--- src/rtl/uart_pkg.sv ---
`default_nettype none
// ============================================================================
// Module   : uart_pkg
// Purpose  : Shared types and constants for the UART transmit path.
//            Covers parity modes, one-hot FSM encodings and bit-period math.
// Revision : 1.0  initial release
// ============================================================================
package uart_pkg;

    typedef enum logic [1:0] {
        PAR_NONE = 2'd0,
        PAR_ODD  = 2'd1,
        PAR_EVEN = 2'd2
    } parity_e;

    // Four-character ASCII tags used for the PARITY parameter
    localparam logic [31:0] MODE_NONE = "NONE";
    localparam logic [31:0] MODE_ODD  = {8'd0, "ODD"};
    localparam logic [31:0] MODE_EVEN = "EVEN";

    // One-hot transmitter states
    localparam int             ST_W     = 5;
    localparam logic [ST_W-1:0] S_IDLE   = 5'b00001;
    localparam logic [ST_W-1:0] S_START  = 5'b00010;
    localparam logic [ST_W-1:0] S_DATA   = 5'b00100;
    localparam logic [ST_W-1:0] S_PARITY = 5'b01000;
    localparam logic [ST_W-1:0] S_STOP   = 5'b10000;

    // Clocks per bit period, truncated
    function automatic int calc_div(input int clock, input int baud);
        return clock / baud;
    endfunction

    // Decode the ASCII parity tag; anything unrecognised means no parity
    function automatic parity_e parity_mode(input logic [31:0] mode);
        if (mode == MODE_ODD)  return PAR_ODD;
        if (mode == MODE_EVEN) return PAR_EVEN;
        return PAR_NONE;
    endfunction

endpackage
`default_nettype wire

--- src/rtl/uart_tx_fifo_if.sv ---
`default_nettype none
// ============================================================================
// Module   : uart_tx_fifo_if
// Purpose  : Write-side handshake and line/status signals of uart_tx_fifo.
// Revision : 1.0  initial release
// ============================================================================
interface uart_tx_fifo_if #(
    parameter int DATA_BITS  = 8,
    parameter int FIFO_DEPTH = 16
);
    logic [DATA_BITS-1:0]           tx_data;
    logic                           tx_data_vld;
    logic                           ready;
    logic                           tx;
    logic                           busy;
    logic [$clog2(FIFO_DEPTH):0]    fifo_count;
    logic                           overflow;

    modport master (
        output tx_data, tx_data_vld,
        input  ready, tx, busy, fifo_count, overflow
    );

    modport slave (
        input  tx_data, tx_data_vld,
        output ready, tx, busy, fifo_count, overflow
    );
endinterface
`default_nettype wire

--- src/rtl/sync_fifo.sv ---
`default_nettype none
// ============================================================================
// Module   : sync_fifo
// Purpose  : Single-clock show-ahead FIFO; head word visible on dout.
// Revision : 1.0  initial release
// ============================================================================
module sync_fifo #(
    parameter int WIDTH = 8,
    parameter int DEPTH = 16
) (
    input  wire logic                     clk,
    input  wire logic                     rst,
    input  wire logic                     push,
    input  wire logic                     pop,
    input  wire logic [WIDTH-1:0]         din,
    output logic      [WIDTH-1:0]         dout,
    output logic                          full,
    output logic                          empty,
    output logic      [$clog2(DEPTH):0]   count
);
    localparam int AW = $clog2(DEPTH);

    logic [WIDTH-1:0] mem_q [DEPTH];
    logic [AW-1:0]    wr_ptr_q, wr_ptr_d;
    logic [AW-1:0]    rd_ptr_q, rd_ptr_d;
    logic [AW:0]      count_q,  count_d;
    logic             do_push, do_pop;

    assign full    = (count_q == (AW+1)'(DEPTH));
    assign empty   = (count_q == '0);
    assign count   = count_q;
    assign dout    = mem_q[rd_ptr_q];
    assign do_push = push && !full;
    assign do_pop  = pop && !empty;

    // Pointer and occupancy update; pointers wrap naturally at DEPTH
    always_comb begin
        wr_ptr_d = wr_ptr_q + AW'(do_push);
        rd_ptr_d = rd_ptr_q + AW'(do_pop);
        count_d  = count_q + (AW+1)'(do_push) - (AW+1)'(do_pop);
    end

    // Pointer/count registers, cleared asynchronously
    always_ff @(posedge clk or posedge rst) begin
        if (rst) begin
            wr_ptr_q <= '0;
            rd_ptr_q <= '0;
            count_q  <= '0;
        end else begin
            wr_ptr_q <= wr_ptr_d;
            rd_ptr_q <= rd_ptr_d;
            count_q  <= count_d;
        end
    end

    // Storage array; contents are don't-care until written
    always_ff @(posedge clk) begin
        if (do_push) mem_q[wr_ptr_q] <= din;
    end

endmodule
`default_nettype wire

--- src/rtl/uart_tx_fifo.sv ---
`default_nettype none
// ============================================================================
// Module   : uart_tx_fifo
// Purpose  : Buffered UART transmitter, LSB first, optional parity, 1/2 stop.
//            Frames stream back-to-back while the FIFO holds data.
// Revision : 1.0  initial release
// ============================================================================
module uart_tx_fifo
    import uart_pkg::*;
#(
    parameter int          CLOCK      = 50_000_000,
    parameter int          BAUD       = 9600,
    parameter int          DATA_BITS  = 8,
    parameter logic [31:0] PARITY     = "NONE",
    parameter int          STOP_BITS  = 1,
    parameter int          FIFO_DEPTH = 16
) (
    input  wire logic       clk,
    input  wire logic       rst,
    uart_tx_fifo_if.slave   bus
);
    localparam int      DIV   = calc_div(CLOCK, BAUD);
    localparam int      CNT_W = $clog2(DIV);
    localparam parity_e PMODE = parity_mode(PARITY);

    logic [ST_W-1:0]             state_q, state_d;
    logic [CNT_W-1:0]            cnt_q, cnt_d;
    logic [2:0]                  bit_idx_q, bit_idx_d;
    logic [DATA_BITS-1:0]        shift_q, shift_d;
    logic                        tx_q, tx_d;

    logic                        fifo_full, fifo_empty, push, pop;
    logic [DATA_BITS-1:0]        fifo_dout;
    logic [$clog2(FIFO_DEPTH):0] fifo_cnt;
    logic                        bit_end, last_data, last_stop, par_bit;

    // Readiness is judged before any pop this cycle, so a full FIFO drops the write
    assign push      = bus.tx_data_vld && !fifo_full;

    assign bit_end   = (cnt_q == CNT_W'(DIV - 1));
    assign last_data = (bit_idx_q == 3'(DATA_BITS - 1));
    assign last_stop = (bit_idx_q == 3'(STOP_BITS - 1));
    assign par_bit   = (PMODE == PAR_ODD) ? ~^shift_q : ^shift_q;

    assign bus.ready      = !fifo_full;
    assign bus.overflow   = bus.tx_data_vld && fifo_full;
    assign bus.fifo_count = fifo_cnt;
    assign bus.busy       = (state_q != S_IDLE);
    assign bus.tx         = tx_q;

    sync_fifo #(
        .WIDTH (DATA_BITS),
        .DEPTH (FIFO_DEPTH)
    ) u_fifo (
        .clk   (clk),
        .rst   (rst),
        .push  (push),
        .pop   (pop),
        .din   (bus.tx_data),
        .dout  (fifo_dout),
        .full  (fifo_full),
        .empty (fifo_empty),
        .count (fifo_cnt)
    );

    // State register
    always_ff @(posedge clk or posedge rst) begin
        if (rst) state_q <= S_IDLE;
        else     state_q <= state_d;
    end

    // Next-state: advance at each bit end, chain frames while data is queued
    always_comb begin
        state_d = state_q;
        case (state_q)
            S_IDLE:   if (!fifo_empty) state_d = S_START;
            S_START:  if (bit_end) state_d = S_DATA;
            S_DATA:   if (bit_end && last_data)
                          state_d = (PMODE != PAR_NONE) ? S_PARITY : S_STOP;
            S_PARITY: if (bit_end) state_d = S_STOP;
            S_STOP:   if (bit_end && last_stop)
                          state_d = fifo_empty ? S_IDLE : S_START;
            default:  state_d = S_IDLE;
        endcase
    end

    // Datapath: baud/bit counters, word capture on pop, next line level
    always_comb begin
        pop       = 1'b0;
        cnt_d     = cnt_q;
        bit_idx_d = bit_idx_q;
        shift_d   = shift_q;
        tx_d      = 1'b1;

        if (state_d != state_q) begin
            cnt_d     = '0;
            bit_idx_d = '0;
        end else if (state_q != S_IDLE) begin
            if (bit_end) begin
                cnt_d     = '0;
                bit_idx_d = bit_idx_q + 3'd1;
            end else begin
                cnt_d     = cnt_q + CNT_W'(1);
            end
        end

        // Entering START always consumes the FIFO head
        if (state_d == S_START && state_q != S_START) begin
            pop     = 1'b1;
            shift_d = fifo_dout;
        end

        // tx is registered, so it is derived from the state being entered
        case (state_d)
            S_START:  tx_d = 1'b0;
            S_DATA:   tx_d = shift_q[bit_idx_d];
            S_PARITY: tx_d = par_bit;
            default:  tx_d = 1'b1;
        endcase
    end

    // Datapath registers; line idles high
    always_ff @(posedge clk or posedge rst) begin
        if (rst) begin
            cnt_q     <= '0;
            bit_idx_q <= '0;
            shift_q   <= '0;
            tx_q      <= 1'b1;
        end else begin
            cnt_q     <= cnt_d;
            bit_idx_q <= bit_idx_d;
            shift_q   <= shift_d;
            tx_q      <= tx_d;
        end
    end

endmodule
`default_nettype wire

--- src/flat_wrapper.sv ---
// flat-port wrapper written by rule: the top's interface ports become plain ports
module uart_tx_fifo_flat import uart_pkg::*;
#(
    parameter int          CLOCK      = 50_000_000,
    parameter int          BAUD       = 9600,
    parameter int          DATA_BITS  = 8,
    parameter logic [31:0] PARITY     = "    ",
    parameter int          STOP_BITS  = 1,
    parameter int          FIFO_DEPTH = 16
)
  (clk, rst, bus_tx_data, bus_tx_data_vld, bus_ready, bus_tx, bus_busy, bus_fifo_count, bus_overflow);
  uart_tx_fifo_if #(.DATA_BITS(DATA_BITS), .FIFO_DEPTH(FIFO_DEPTH)) bus_i ();
  input  wire logic clk;
  input  wire logic rst;
  input wire logic [$bits(bus_i.tx_data)-1:0] bus_tx_data;
  input wire logic [$bits(bus_i.tx_data_vld)-1:0] bus_tx_data_vld;
  output wire logic [$bits(bus_i.ready)-1:0] bus_ready;
  output wire logic [$bits(bus_i.tx)-1:0] bus_tx;
  output wire logic [$bits(bus_i.busy)-1:0] bus_busy;
  output wire logic [$bits(bus_i.fifo_count)-1:0] bus_fifo_count;
  output wire logic [$bits(bus_i.overflow)-1:0] bus_overflow;
  assign bus_i.tx_data = bus_tx_data;
  assign bus_i.tx_data_vld = bus_tx_data_vld;
  assign bus_ready = bus_i.ready;
  assign bus_tx = bus_i.tx;
  assign bus_busy = bus_i.busy;
  assign bus_fifo_count = bus_i.fifo_count;
  assign bus_overflow = bus_i.overflow;
  uart_tx_fifo #(.CLOCK(CLOCK), .BAUD(BAUD), .DATA_BITS(DATA_BITS), .PARITY(PARITY), .STOP_BITS(STOP_BITS), .FIFO_DEPTH(FIFO_DEPTH)) u_core (.clk(clk), .rst(rst), .bus(bus_i));
endmodule
--- config.mk ---
export PLATFORM = ihp-sg13g2
export DESIGN_NAME = uart_tx_fifo_flat
export DESIGN_NICKNAME = d
export VERILOG_FILES = /design/src/rtl/uart_pkg.sv /design/src/rtl/uart_tx_fifo_if.sv /design/src/rtl/sync_fifo.sv /design/src/rtl/uart_tx_fifo.sv /design/src/flat_wrapper.sv
export SDC_FILE = /design/constraint.sdc
export NUM_CORES = 1
export LEC_CHECK = 0
export BUFFER_PORTS_ARGS = -buffer_cell sg13g2_buf_2
export CORE_UTILIZATION = 25
export DETAILED_ROUTE_END_ITERATION = 6
export HOLD_SLACK_MARGIN = 0.06
export SLEW_MARGIN = 20
export SYNTH_ARGS = -nofsm -noshare
export SYNTH_HDL_FRONTEND = slang
export SYNTH_HIERARCHICAL = 1
export SYNTH_SLANG_ARGS = --single-unit
--- constraint.sdc ---
create_clock -name clk -period 2.15 [get_ports clk]
set_input_delay 0.215 -clock clk [delete_from_list [all_inputs] [get_ports clk]]
set_output_delay 0.215 -clock clk [all_outputs]
set_load 0.01 [all_outputs]
Yosys cells after proc, flatten, opt, wreduce, memory -nomap -nowiden
Memory sizes are Yosys's and may differ from the RTL's. A register that Yosys moved wholly into a read port is not among the register bits.
Index checks and enable logic that the tools add are counted.
Widths: inputs -> output; s select.
Cells by class
  order comparisons: 1
  eq/ne operators: 14
  add/sub/neg operators: 6
  reductions and logical operators: 13
  mux-type cells: 19
Operator list (number)
  $mux 13: 3
  $mux 5: 5
  $pmux 5 s5: 1
  $add 13x1->13 const B: 1
  $eq 13x13->1 const B: 1
  $eq 5x2->1 const B: 2
  $eq 5x3->1 const B: 2
  $eq 5x4->1 const B: 2
  $eq 5x5->1 const B: 2
  $mux 3: 3
  $add 4x1->4: 2
  $reduce_xor 8->1: 1
  $logic_and 1x1->1: 7
  $add 5x1->5: 1
  $eq 5x1->1 const B: 1
  $logic_not 5->1: 1
  $ne 5x1->1 const B: 1
  $ne 5x2->1 const B: 1
  $ne 5x5->1: 1
  $sub 5x1->5: 1
  $lt 3x4->1 const B: 1
  $mux 1: 4
  $add 3x1->3 const B: 1
  $bmux 1 s3: 1
  other kinds (6): 7
Storage, ports and cells
  output and inout bits: 9
  logic and storage cells: 61
  bits of input ports: 11
  memories kept: 1
  bits in writable memories: 128
  flip-flop bits (word level): 35
Memory list
  u_core.u_fifo.mem_q: depth 16, bits a word 8, read ports 1, clocked after Yosys merged registers in 1, write ports 1, line sync_fifo.sv:23  | logic [WIDTH-1:0] mem_q [DEPTH];

Longest topological paths before layout
Gate-level depths: netlist (run 1).
  depth in word-level cells: 9
  mapped depth: 13
  gate-level depth less buffers: 9

Modules after synthesis
The synthesis (run 1) kept the hierarchy.
Modules (own cells, without submodules)
  sync_fifo: sequential area each 6907.4 um^2, area an instance 12317.4 um^2, instances 1, cells an instance 467
  uart_tx_fifo: sequential area each 1469.7 um^2, area an instance 3380.1 um^2, instances 1, cells an instance 203

Least setup slack after synthesis (run 1)
Ideal clock, no wire load.
  path type: reg2reg
  start point: register u_core.cnt_q[0]
  end point: register u_core.u_fifo.count_q[4], in the netlist u_core/u_fifo/count[4]
  slack: 398 ps
  clock period less this slack: 1752 ps
  path buffers: 4
  stages on the path, launching flop included: 14
  data arrival time: 1623 ps
  data required time: 2020 ps
  setup time: 130 ps
  cell sequence: dfrbpq_1 > and4_1 > and3_1 > buf_8 > and2_2 > nand3_1 > a21oi_1 > buf_4 > buf_1 > nor2b_1 > and3_1 > buf_1 > and4_1 > nor3_1
On the way
  cells in the longest elaborated chain, start to end: 9
  elaborated cells between the ends (all ways): 13
  classes of those cells: 1 x add/sub; 2 x eq/ne; 6 x mux; 4 x reduce/logical
RTL lines
  start: declaration: line uart_tx_fifo.sv:27  | logic [CNT_W-1:0] cnt_q, cnt_d;
  start signal: assignment: line uart_tx_fifo.sv:130  | cnt_q <= cnt_d;
  $eq 13x13->1 (*): line uart_tx_fifo.sv:40  | assign bit_end = (cnt_q == CNT_W'(DIV - 1));
  $logic_and 1x1->1 (on tied branches): line uart_tx_fifo.sv:81, uart_tx_fifo.sv:78
  $mux 5 (on tied branches): line uart_tx_fifo.sv:81, uart_tx_fifo.sv:78
  $pmux 5 s5 (*): line uart_tx_fifo.sv:75  | case (state_q)
  $eq 5x2->1 (*): line uart_tx_fifo.sv:108  | if (state_d == S_START && state_q != S_START) begin
  $logic_and 1x1->1 (*): line uart_tx_fifo.sv:108
  $mux 1 (*): line uart_tx_fifo.sv:108
  named net u_core.pop: line uart_tx_fifo.sv:32  | logic fifo_full, fifo_empty, push, pop;
  $logic_and 1x1->1 (*): line sync_fifo.sv:34  | assign do_pop = pop && !empty;
  $sub 5x1->5 (*): line sync_fifo.sv:40  | count_d = count_q + (AW+1)'(do_push) - (AW+1)'(do_pop);
  named net u_core.u_fifo.count_d[4]: line sync_fifo.sv:26  | logic [AW:0] count_q, count_d;
  end signal: assignment: line sync_fifo.sv:52  | count_q <= count_d;
  end: declaration: line sync_fifo.sv:26
Mark *: on every way through the listed nets, which the timed path passes. The rest lies on a longest branch.
A chain may end at the register's enable or synchronous reset.

Worst setup path after layout (run 1)
  start point: register u_core.u_fifo.count_q[0], in the netlist u_core/u_fifo/count[0]
  end point: memory u_core.u_fifo.mem_q[15][1]
On the way
  cells in the longest elaborated chain, start to end: 6
RTL lines
  $eq 5x5->1: line sync_fifo.sv:29  | assign full = (count_q == (AW+1)'(DEPTH));
  named net u_core.fifo_full: line uart_tx_fifo.sv:32
  $logic_not 1->1: line uart_tx_fifo.sv:38  | assign push = bus.tx_data_vld && !fifo_full;
  $logic_and 1x1->1: line uart_tx_fifo.sv:38
  named net u_core.push: line uart_tx_fifo.sv:32
  $logic_and 1x1->1: line sync_fifo.sv:33  | assign do_push = push && !full;
  $mux 1: line sync_fifo.sv:58  | if (do_push) mem_q[wr_ptr_q] <= din;
  $mux 1 (not written as such): line sync_fifo.sv:58
  end: declaration: line sync_fifo.sv:23
The timed path passes the listed nets, and every way through them passes these cells.

==> results.txt, run 1 <==
----------------------------------------------------
[Detailed routing]
  Average wire per cell in the routed design ... 29.3 µm
  Detailed-route DRC error count ... 1
  Routed vias/inst ... just over 6
  Total vias in the final route ... 5326
  Final antenna-violating net count ... 0
  Final WL ... 25700 µm
  Routed wl Metal4 ... 391 µm
  Metal2 WL ... 12800 µm
  Sum of Metal3 wire segment lengths after detailed routing ... 12500 µm
  First-pass iteration count of the detailed router ... 7
  Detailed Route Iter0 Violations ... 216

[Synth]
  Fraction of synthesized area in multiplexers ... 24.3%
  Synth top area cells ... sg13g2_dfrbpq_1 53%, sg13g2_mux2_1 16%, sg13g2_mux4_1 7.8%, sg13g2_xnor2_1 1.9%, sg13g2_buf_4 1.8%
  Gate count after technology mapping ... 670
  Fraction of the mapped netlist area in compound gates ... approximately 3.8%
  Cell type contributing the most total cell area after synthesis ... sg13g2_dfrbpq_1
  Count of warnings emitted by yosys ... 5
  Number of register bits inferred by synthesis ... 171
  Sequential share of the synthesized area ... 53.4%
  Primary flip-flop cell chosen by synthesis mapping ... sg13g2_dfrbpq_1
  Most used standard cells in the synthesized netlist ... 171 x sg13g2_dfrbpq_1, 142 x sg13g2_mux2_1, 32 x sg13g2_mux4_1
  Post-synthesis share of cell area spent on xor and xnor gates ... approximately 3.2%
  Simple-gate portion of the synthesized area ... around 9.6%
  Share of Yosys cell area claimed by the top area cell type ... around 53%
  Mean instance size in the synthesized netlist ... approximately 23 µm²
  Number of different library cells in the post-synthesis netlist ... 40
  Synthesized cell area ... 15700 µm²
  Dominant combinational cell family by area after synthesis ... multiplexers
  Most common cell in the synthesized netlist ... sg13g2_dfrbpq_1

[Timing]
  Final critical-path share of the clock period ... roughly 90%
  Setup_tns ... 0 ns
  Post-layout minimum cycle time ... 1.89 ns
  Final hold vios ... 0
  Final clock skew ... 0.0172 ns
  Actual slew at the worst max-slew pin ... ~0.56 ns
  Maximum achievable frequency ... 530 MHz
  Number of max-fanout violations in the final report ... 1
  Unrepaired setup endpoints after global routing ... false
  Relative max-transition margin ... 77.8%
  Fin. max-slew vios ... 0
  Setup violators final ... 0

[Placed design]
  Global placer's final weighted congestion ... 0.452
  DP HPWL ... 18000 µm
  Port Buffers ... 19

[Clocking]
  Clock-pin slew on the worst setup and hold paths ... 0.03 ns
  Num CTS Buffers ... 49
  Post-CTS repair timing setup buffer count ... 0
  Number of buffers between clock root and the deepest sink ... 3
  Root buf cell ... sg13g2_buf_8
  Latest clock arrival within the worst-skew pair ... 0.38 ns
  TritonCTS clock tree ... done
  Maximum level of the CTS H-tree ... 5
  Number of sinks handled by clock tree synthesis ... 171

[Power and ir drop]
  Power density cells ... approximately 740 nW/µm²
  Share of power burned in combinational logic ... 24.9%
  Clk pwr share ... 24.5%
  Leakage ... 2820 nW
  VDD IR max ... 0.0190 V
  Int Power ... 0.0104 W
  Flop pwr share ... 50.6%
  Switching share of power ... 22.5%
  Power spent charging and discharging nets ... 0.00302 W

[Worst setup path]
  Element type at the critical path end ... register
  Kind of start point of the critical path ... register
  Required time reported for the critical path endpoint ... 2.40 ns
  WP data arrival ... 2.14 ns
  Category of the critical setup timing path ... register to register
  Largest fanout on the critical path ... 8
  Number of cells on the worst reg-to-reg path ... 9

[Finish]
  Multi-input logic area ... roughly 6400 µm²
  Area added between synthesis and finish ... 15.5%
  Diode count ... 0
  Core Util, Final ... 29.5%
  Fill cell instance count of the final layout ... around 4000
  Register cell area after layout ... 8380 µm²
  Proportion of layout cells with a drive suffix above 1 ... 10.8%
  Number of nets in the finished design ... 879

[Die]
  Die height ... around 290 µm
  Core region area ... 61400 µm²
  Boundary pin count ... 20
  Horizontal die dimension ... 286 µm
  Starting density of the core ... 25.5%
  Full die area ... 81600 µm²
  Row count ... 65
  Well tap count ... 0

[Run status]
  Violated checks ... design-rule violations, max-fanout violations
  Result of the run ... finished with violations

[Global route]
  Via count of the first global-routing pass ... 5802
  Global-route usage over all layers ... 4.24%
  Pin count of the biggest net entering global routing ... 17
  Global-route wire length before repair ... 40000 µm
  Initial antenna violation count ... 0
  Remaining Overflow, GRT ... 0

[Run]
  Count of maximum capacitance violations ... 0

[Worst hold path]
  Classification of the worst-slack hold path ... input port to async pin

----------------------------------------------------
## repair_timing
action,CTS,global route
endpoints found under the hold margin,13,0
hold buffers,7,0
resized for setup,0,0
## path summary, 6_finish.rpt
| kind | slack, ns | endpoint | from |
|---|---|---|---|
| setup / recovery | 0.26 | u_core/u_fifo/mem_q[15][1]$_DFFE_PP_ | u_core/u_fifo/count[0]$_DFF_PP0_ |
| hold / removal | 0.12 | u_core/state_q[4]$_DFF_PP0_ | rst |
| setup reg to reg | 0.26 | u_core/u_fifo/mem_q[15][1]$_DFFE_PP_ | u_core/u_fifo/count[0]$_DFF_PP0_ |
| hold reg to reg | 0.28 | u_core/u_fifo/wr_ptr_q[1]$_DFF_PP0_ | u_core/u_fifo/wr_ptr_q[1]$_DFF_PP0_ |
| max in group asynchronous | 1.51 | u_core/cnt_q[0]$_DFFE_PP0P_ | rst |
| min in group clk | 0.21 | u_core/u_fifo/mem_q[9][3]$_DFFE_PP_ | bus_tx_data[3] |
## layer usage
| metal | global-route usage (%) | part of all wire (%) |
|---|---|---|
| Metal3 | 7.53 | 49 |
| Metal2 | 9.61 | 50 |
| Metal5 | 0 | 0 |
| Metal4 | 0 | 1.5 |
## power groups by stage
| stage | registers (W) | clock network, W | logic [W] |
|---|---|---|---|
| finish | 0.00679 | 0.00328 | 0.00334 |
| global route | 0.00691 | 0.00346 | 0.00363 |
| CTS | 0.00681 | 0.00332 | 0.00337 |
| detailed placement | 0.00685 | 0 | 0.00334 |
| global placement | 0.00682 | 0 | 0.00328 |
| floorplan | 0.00658 | 0 | 0.00287 |
## cell families after synthesis
kind of cell	count (synthesis)
mux	175
flops	171
simple gates	152
buf+inv	78
compound gates	58
xor+xnor	35
other cells	1
## cell usage in the layout (no fill, tap or decap), types with 2 or more instances in the layout
master,count
sg13g2_dfrbpq_1,171
sg13g2_mux2_1,142
sg13g2_tiehi,128
sg13g2_buf_1,51
sg13g2_buf_8,34
sg13g2_mux4_1,32
sg13g2_nor2_1,29
sg13g2_nand2_1,29
sg13g2_buf_2,27
sg13g2_inv_1,22
sg13g2_xnor2_1,21
sg13g2_a22oi_1,20
sg13g2_buf_16,16
sg13g2_o21ai_1,15
sg13g2_a21oi_1,15
sg13g2_xor2_1,14
sg13g2_nand2b_1,11
sg13g2_nand3_1,10
sg13g2_and2_1,10
sg13g2_nor4_2,8
sg13g2_nor2b_1,8
sg13g2_or3_1,8
sg13g2_dlygate4sd3_1,7
sg13g2_nand4_1,6
sg13g2_nor3_1,5
sg13g2_and4_1,5
sg13g2_and3_1,4
sg13g2_or2_1,4
sg13g2_nor4_1,4
sg13g2_nand3b_1,3
sg13g2_a221oi_1,3
sg13g2_a21o_1,3
sg13g2_nor3_2,2
sg13g2_nand2_2,2
sg13g2_or4_1,2
## area by class of cell
cell class	instances	area share, %
multi-input cells	420	35.5
clock buffers	49	8.29
clock inverters	11	0.330
inverters	11	0.330
tie cells	128	5.12
repair buffers	87	4.23
flip-flops and latches	171	46.2
## registers in the layout, indices dropped and copies added (netlist names)
signal and count:
u_core/u_fifo/wr_ptr_q 4, u_core/cnt_q 13, u_core/u_fifo/count 5, u_core/bus.tx 1
u_core/u_fifo/mem_q 128, u_core/shift_q 8, u_core/state_q 5, u_core/bit_idx_q 3
u_core/u_fifo/rd_ptr_q 4
## critical path: stages (launching register included)
cell and delay (ns):
sg13g2_dfrbpq_1 0.27, sg13g2_nor4_2 0.10, sg13g2_and2_1 0.12, sg13g2_nor2b_1 0.19
sg13g2_inv_1 0.14, sg13g2_a21o_2 0.17, sg13g2_buf_1 0.15, sg13g2_nor3_1 0.14
sg13g2_buf_1 0.28, sg13g2_mux2_1 0.23
## metrics by stage
step / instances / cell area (µm²) / total power, W / hold WS, ns / setup slack (ns)
finish: 877 / 18100 / 0.0134 / 0.117 / 0.263
global route: 877 / 18100 / 0.0140 / 0.102 / 0.106
CTS: 877 / 18100 / 0.0135 / 0.0949 / 0.251
detailed placement: 810 / 16500 / 0.0102 / 0.276 / 0.264
global placement: 810 / 16500 / 0.0101 / 0.268 / 0.284
floorplan: 797 / 16600 / 0.00944 / 0.283 / 0.398
Note: power is estimated with default switching activity, not from simulation.
==> run 2, diff against run 1 <==
--- a/config.mk
+++ b/config.mk
@@ -7,6 +7,7 @@
 export LEC_CHECK = 0
 export BUFFER_PORTS_ARGS = -buffer_cell sg13g2_buf_2
 export CORE_UTILIZATION = 25
+export CTS_BUF_LIST = sg13g2_buf_2 sg13g2_buf_4 sg13g2_buf_8
 export DETAILED_ROUTE_END_ITERATION = 6
 export HOLD_SLACK_MARGIN = 0.06
 export SLEW_MARGIN = 20
==> run 2 against run 1 <==
The flow finishes with violations (max-fanout violations). Critical path depth did not move. Cell area is 2.6% lower. Clock skew is 0.0059 ns lower. First-iteration DRC count down 3.2%. Non-clock buffer count is 7 lower. Critical path type unchanged. Largest cell class unchanged.
==> results.txt, run 2 (synthesis gave the netlist of run 1 again) <==
----------------------------------------------------
[Run status]
  Result of the run ... finished with violations
  Violated checks ... max-fanout violations

[Die]
  Boundary pin count ... 20
  Well tap count ... 0
  Die height ... 286 µm
  Full die area ... roughly 82000 µm²
  Starting density of the core ... 25.5%
  Core region area ... 61400 µm²
  Row count ... 65
  Horizontal die dimension ... 286 µm

[Clocking]
  Root buf cell ... sg13g2_buf_8
  Number of buffers between clock root and the deepest sink ... 3
  Cells resized by post-CTS repair ... 0
  Num CTS Buffers ... 49
  Post-CTS repair timing setup buffer count ... 0
  Number of hold buffers added after cts ... 0
  Maximum level of the CTS H-tree ... 5
  Latest clock arrival within the worst-skew pair ... between 0.3 and 0.4 ns
  Clock-pin slew on the worst setup and hold paths ... 0.03 ns
  TritonCTS clock tree ... done
  Number of sinks handled by clock tree synthesis ... 171

[Worst setup path]
  Cells traversed along the worst timing path ... nor4_2 -> and2_1 -> nor2b_1 -> inv_1 -> a21o_2 -> buf_1 -> nor3_1 -> buf_1 -> mux2_1
  Required time reported for the critical path endpoint ... 2.33 ns
  Kind of start point of the critical path ... register
  Number of cells on the worst reg-to-reg path ... 9
  Most common cell type on the critical path ... sg13g2_buf_1
  Cell at the slowest stage of the critical path ... sg13g2_buf_1
  Element type at the critical path end ... register
  WP data arrival ... 2.08 ns
  Family with the most delay on the worst path ... buffers and inverters
  Largest fanout on the critical path ... 8
  Cell count along the critical path ... 9
  Stage delay of the slowest cell on the critical path ... 0.28 ns
  Category of the critical setup timing path ... register to register
  Count of buffer and inverter cells on the critical path ... 3

[Timing]
  Final hold vios ... 0
  Post-layout minimum cycle time ... 1.90 ns
  Final critical-path share of the clock period ... between 80% and 90%
  Actual slew at the worst max-slew pin ... roughly 0.56 ns
  Setup_tns ... 0 ns
  Maximum achievable frequency ... around 530 MHz
  Setup violators final ... 0
  Final clock skew ... 0.0113 ns
  Relative max-transition margin ... 77.5%
  Number of max-fanout violations in the final report ... 1
  Fin. max-slew vios ... 0
  Unrepaired setup endpoints after global routing ... false

[Detailed routing]
  Average wire per cell in the routed design ... ~30 µm
  Final WL ... around 26000 µm
  Detailed Route Iter0 Violations ... roughly 210
  Detailed-route DRC error count ... 0
  Total vias in the final route ... ~5300
  Final antenna-violating net count ... 0
  Routed vias/inst ... 6.09
  First-pass iteration count of the detailed router ... 4

[Finish]
  Top Registers ... u_core/u_fifo/mem_q x128, u_core/cnt_q x13, u_core/shift_q x8
  Area added between synthesis and finish ... 12.6%
  Diode count ... 0
  Register with the most flip-flops ... u_core/u_fifo/mem_q
  Highest-count cells in the layout ignoring fill and taps ... 171 x sg13g2_dfrbpq_1, 142 x sg13g2_mux2_1, 128 x sg13g2_tiehi, 51 x sg13g2_buf_1, 50 x sg13g2_buf_8
  Most common cell after layout, fill and taps aside ... sg13g2_dfrbpq_1
  Number of nets in the finished design ... 872
  Proportion of layout cells with a drive suffix above 1 ... approximately 11%
  Cell Count, Final, Fillers Out ... 870
  Max FFs per register ... 128

[Global route]
  Pin count of the biggest net entering global routing ... 17
  Global-route usage over all layers ... under 10%
  Global-route wire length before repair ... between 30000 and 40000 µm
  Via count of the first global-routing pass ... 5782
  Remaining Overflow, GRT ... 0
  Initial antenna violation count ... 0

[Placed design]
  Count of placed standard cells including taps ... 810
  Global placer's final weighted congestion ... 0.452
  DP HPWL ... 18000 µm
  Port Buffers ... 19

[Power and ir drop]
  Leakage ... 2840 nW
  Overall power after layout ... 0.0128 W
  Power density cells ... roughly 720 nW/µm²
  VDD IR max ... between 0.01 and 0.015 V

[Worst hold path]
  Classification of the worst-slack hold path ... input port to register
  Hold Path Cell Cnt ... 2

[Run]
  Count of maximum capacitance violations ... 0

----------------------------------------------------
-- run 2: changes by cell type in the layout (fill, tap and decap cells not counted) --
cell and delta:
sg13g2_dlygate4sd3_1 -7, sg13g2_buf_16 -16, sg13g2_buf_8 +16
-- run 2: area by class of cell --
cell class | count | area (µm²)
fill | 4005 | 43800
sequential | 171 | 8380
multi-input combinational | 420 | 6440
clock buffer | 49 | 1160
tie | 128 | 929
timing repair buffer | 80 | 653
clock inverter | 11 | 59.9
inverter | 11 | 59.9
-- run 2: final timing paths --
kind,start,slack [ns],endpoint
min reg2reg,u_core/u_fifo/wr_ptr_q[1]$_DFF_PP0_,0.28,u_core/u_fifo/wr_ptr_q[1]$_DFF_PP0_
min,bus_tx_data[5],0.11,u_core/u_fifo/mem_q[10][5]$_DFFE_PP_
max in group asynchronous,rst,1.44,u_core/cnt_q[0]$_DFFE_PP0P_
max reg2reg,u_core/u_fifo/count[0]$_DFF_PP0_,0.25,u_core/u_fifo/mem_q[15][1]$_DFFE_PP_
min in group asynchronous,rst,0.19,u_core/state_q[4]$_DFF_PP0_
max,u_core/u_fifo/count[0]$_DFF_PP0_,0.25,u_core/u_fifo/mem_q[15][1]$_DFFE_PP_
-- run 2: report_power, final --
| part | switching [W] | total, W | internal [W] |
|---|---|---|---|
| Sequential | 0.000567 | 0.00679 | 0.00623 |
| Combinational | 0.00140 | 0.00334 | 0.00194 |
| Clock | 0.000963 | 0.00265 | 0.00168 |
| Total | 0.00293 | 0.0128 | 0.00985 |
-- run 2: metrics by stage --
step	setup slack (ns)	hold slack (ns)	util [%]	area (µm²)
after floorplan	0.398	0.283	-	16600
after global placement	0.284	0.268	26.8	16500
after detailed placement	0.264	0.276	26.8	16500
after CTS	0.252	0.0903	28.8	17700
after global routing	0.110	0.0756	28.8	17700
final	0.251	0.115	28.8	17700
-- run 2: routing by layer --
| metal | vias up | GRT usage (%) | routed length, µm | share of wire, % |
|---|---|---|---|---|
| Metal1 | 2826 | - | - | - |
| Metal2 | 2400 | 9.53 | 12800 | 50 |
| Metal3 | 64 | 7.45 | 12400 | 48 |
| Metal4 | 4 | 0.105 | 494 | 1.9 |
| Metal5 | - | 0 | 12 | 0.047 |
==> run 3, diff against run 2 <==
--- a/config.mk
+++ b/config.mk
@@ -6,6 +6,7 @@
 export NUM_CORES = 1
 export LEC_CHECK = 0
 export BUFFER_PORTS_ARGS = -buffer_cell sg13g2_buf_2
+export CORE_MARGIN = 22
 export CORE_UTILIZATION = 25
 export CTS_BUF_LIST = sg13g2_buf_2 sg13g2_buf_4 sg13g2_buf_8
 export DETAILED_ROUTE_END_ITERATION = 6
==> run 3 against run 2 <==
The run still ends with max-fanout violations unresolved. Sequential cell count is the same. Clock skew shrank 0.0035 ns. Via count is essentially flat. Combinational power is essentially flat. Highest routed layer is now Metal4. Critical path depth grew 1. Global-route usage shrank 0.20 points. Sequential power is essentially flat. Die area grew 6.4%. Core utilization shrank 0.43 points.
==> results.txt, run 3 (synthesis gave the netlist of run 1 again) <==
----------------------------------------------------
[Timing]
  Number of max-fanout violations in the final report ... 1
  Fin. max-slew vios ... 0
  Setup violators final ... 0
  Maximum achievable frequency ... 553 MHz
  Unrepaired setup endpoints after global routing ... false
  Relative max-transition margin ... 78.5%
  Final Worst Setup Slack ... 0.343 ns
  Final clock skew ... about 0.008 ns
  Setup_tns ... 0 ns
  Final hold vios ... 0
  Final critical-path share of the clock period ... ~84%
  Post-layout minimum cycle time ... 1.81 ns
  Actual slew at the worst max-slew pin ... 0.538 ns

[Finish]
  Post-route cell area ... 17700 µm²
  Fill cell instance count of the final layout ... 4076
  Multi-input logic area ... roughly 6400 µm²
  Highest-count cells in the layout ignoring fill and taps ... 171 x sg13g2_dfrbpq_1, 142 x sg13g2_mux2_1, 128 x sg13g2_tiehi, 55 x sg13g2_buf_1, 49 x sg13g2_buf_8
  Proportion of layout cells with a drive suffix above 1 ... 10.7%
  Number of nets in the finished design ... around 900
  Max FFs per register ... about 130
  Diode count ... 0
  Top Registers ... u_core/u_fifo/mem_q x128, u_core/cnt_q x13, u_core/shift_q x8
  Register cell area after layout ... 8380 µm²
  Most common cell after layout, fill and taps aside ... sg13g2_dfrbpq_1
  Register with the most flip-flops ... u_core/u_fifo/mem_q
  Area added between synthesis and finish ... 12.6%

[Global route]
  Global-route wire length before repair ... 40300 µm
  Initial antenna violation count ... 0
  Remaining Overflow, GRT ... 0
  Pin count of the biggest net entering global routing ... 17
  Via count of the first global-routing pass ... between 5000 and 6000
  Global-route usage over all layers ... 4.03%

[Power and ir drop]
  Share of power burned in combinational logic ... between 20% and 30%
  VDD IR max ... between 0.01 and 0.015 V
  Power density cells ... around 720 nW/µm²
  Clk pwr share ... 20.8%
  Int Power ... 0.00984 W
  Power spent charging and discharging nets ... 0.00292 W
  Switching share of power ... 22.8%
  Leakage ... 2900 nW
  Flop pwr share ... a little over half

[Die]
  Boundary pin count ... 20
  Well tap count ... 0
  Horizontal die dimension ... 295 µm
  Die height ... 295 µm
  Row count ... 66
  Core region area ... 62400 µm²
  Starting density of the core ... 25.2%
  Full die area ... 86800 µm²

[Placed design]
  Worst setup slack before clock tree synthesis ... 0.360 ns
  Area after detailed placement ... between 15000 and 20000 µm²
  Port Buffers ... 19
  DP HPWL ... 17900 µm
  Global placer's final weighted congestion ... about 0.46

[Worst setup path]
  Cells traversed along the worst timing path ... and4_1 -> and3_1 -> and2_2 -> nand3_1 -> a21oi_1 -> buf_1 -> nor2b_1 -> and3_1 -> and4_1 -> nor3_1
  Stage delay of the slowest cell on the critical path ... 0.22 ns
  Largest fanout on the critical path ... 6
  Cell count along the critical path ... 10
  Crit. Startpoint ... u_core/cnt_q[0]$_DFFE_PP0P_
  Kind of start point of the critical path ... register
  Category of the critical setup timing path ... register to register
  WP data arrival ... about 2 ns
  Number of cells on the worst reg-to-reg path ... 10
  Family with the most delay on the worst path ... simple AND/OR/NAND/NOR gates
  Register-to-register setup slack ... 0.34 ns
  Count of buffer and inverter cells on the critical path ... 1
  R2r startpoint ... u_core/cnt_q[0]$_DFFE_PP0P_
  Cell at the slowest stage of the critical path ... sg13g2_dfrbpq_1
  Endpoint of the lowest-slack register-to-register path ... u_core/u_fifo/count[4]$_DFF_PP0_
  Required time reported for the critical path endpoint ... 2.32 ns
  Element type at the critical path end ... register
  Capture point of the worst path ... u_core/u_fifo/count[4]$_DFF_PP0_

[Clocking]
  TritonCTS clock tree ... done
  Number of hold buffers added after cts ... 0
  Number of buffers between clock root and the deepest sink ... 3
  Latest clock arrival within the worst-skew pair ... 0.31 ns
  Maximum level of the CTS H-tree ... 5
  Cells resized by post-CTS repair ... 0
  Num CTS Buffers ... 49
  Number of sinks handled by clock tree synthesis ... 171
  Root buf cell ... sg13g2_buf_8
  Post-CTS repair timing setup buffer count ... 0
  Clock-pin slew on the worst setup and hold paths ... roughly 0.03 ns

[Run status]
  Result of the run ... finished with violations
  Violated checks ... max-fanout violations

[Detailed routing]
  Detailed Route Iter0 Violations ... between 150 and 200
  Final antenna-violating net count ... 0
  Final WL ... 25500 µm
  Total vias in the final route ... ~5300
  Detailed-route DRC error count ... 0
  Average wire per cell in the routed design ... 29.2 µm
  First-pass iteration count of the detailed router ... 4
  Routed vias/inst ... 6.07

[Run]
  Count of maximum capacitance violations ... 0

[Worst hold path]
  Classification of the worst-slack hold path ... input port to register
  Hold Path Cell Cnt ... 2

----------------------------------------------------
## run 3: area by class of cell
class | count | area share (%)
clock buffers | 49 | 6.54
clock inverters | 11 | 0.339
inverters | 11 | 0.339
multi-input cells | 420 | 36.4
flip-flops and latches | 171 | 47.4
tie cells | 128 | 5.26
repair buffers | 82 | 3.71
## run 3: routing by layer
layer   global-route usage [%]  wire, µm
Metal2                    9.28     13000
Metal3                    6.99     12300
Metal4                  0.0803       275
Metal5                       0         0
## run 3: how the worst min path moves through the flow
stage / endpoint / slack (ns) / from
2_1_floorplan: u_core/u_fifo/rd_ptr_q[3]$_DFF_PP0_ / 0.28 / u_core/u_fifo/rd_ptr_q[3]$_DFF_PP0_
3_3_place_gp: u_core/u_fifo/wr_ptr_q[2]$_DFF_PP0_ / 0.26 / u_core/u_fifo/wr_ptr_q[2]$_DFF_PP0_
3_5_place_dp: u_core/u_fifo/wr_ptr_q[1]$_DFF_PP0_ / 0.27 / u_core/u_fifo/wr_ptr_q[1]$_DFF_PP0_
4_1_cts: u_core/u_fifo/mem_q[10][4]$_DFFE_PP_ / 0.09 / bus_tx_data[4]
5_1_grt: u_core/u_fifo/mem_q[10][4]$_DFFE_PP_ / 0.08 / bus_tx_data[4]
6_report: u_core/u_fifo/mem_q[10][4]$_DFFE_PP_ / 0.11 / bus_tx_data[4]
## run 3: through the flow
| step | util, % | power (W) | std cells | hold WS [ns] |
|---|---|---|---|---|
| floorplan | - | 0.00944 | 797 | 0.283 |
| global placement | 26.4 | 0.0101 | 812 | 0.264 |
| detailed placement | 26.4 | 0.0102 | 812 | 0.272 |
| CTS | 28.3 | 0.0128 | 872 | 0.0856 |
| global route | 28.3 | 0.0134 | 872 | 0.0762 |
| finish | 28.3 | 0.0128 | 872 | 0.113 |
## run 3: power groups by stage
| stage | logic, W | clock network (W) | registers, W |
|---|---|---|---|
| 2_1_floorplan | 0.00287 | 0 | 0.00658 |
| 3_3_place_gp | 0.00327 | 0 | 0.00682 |
| 3_5_place_dp | 0.00332 | 0 | 0.00684 |
| 4_1_cts | 0.00334 | 0.00269 | 0.00681 |
| 5_1_grt | 0.00361 | 0.00283 | 0.00692 |
| 6_report | 0.00332 | 0.00265 | 0.00679 |
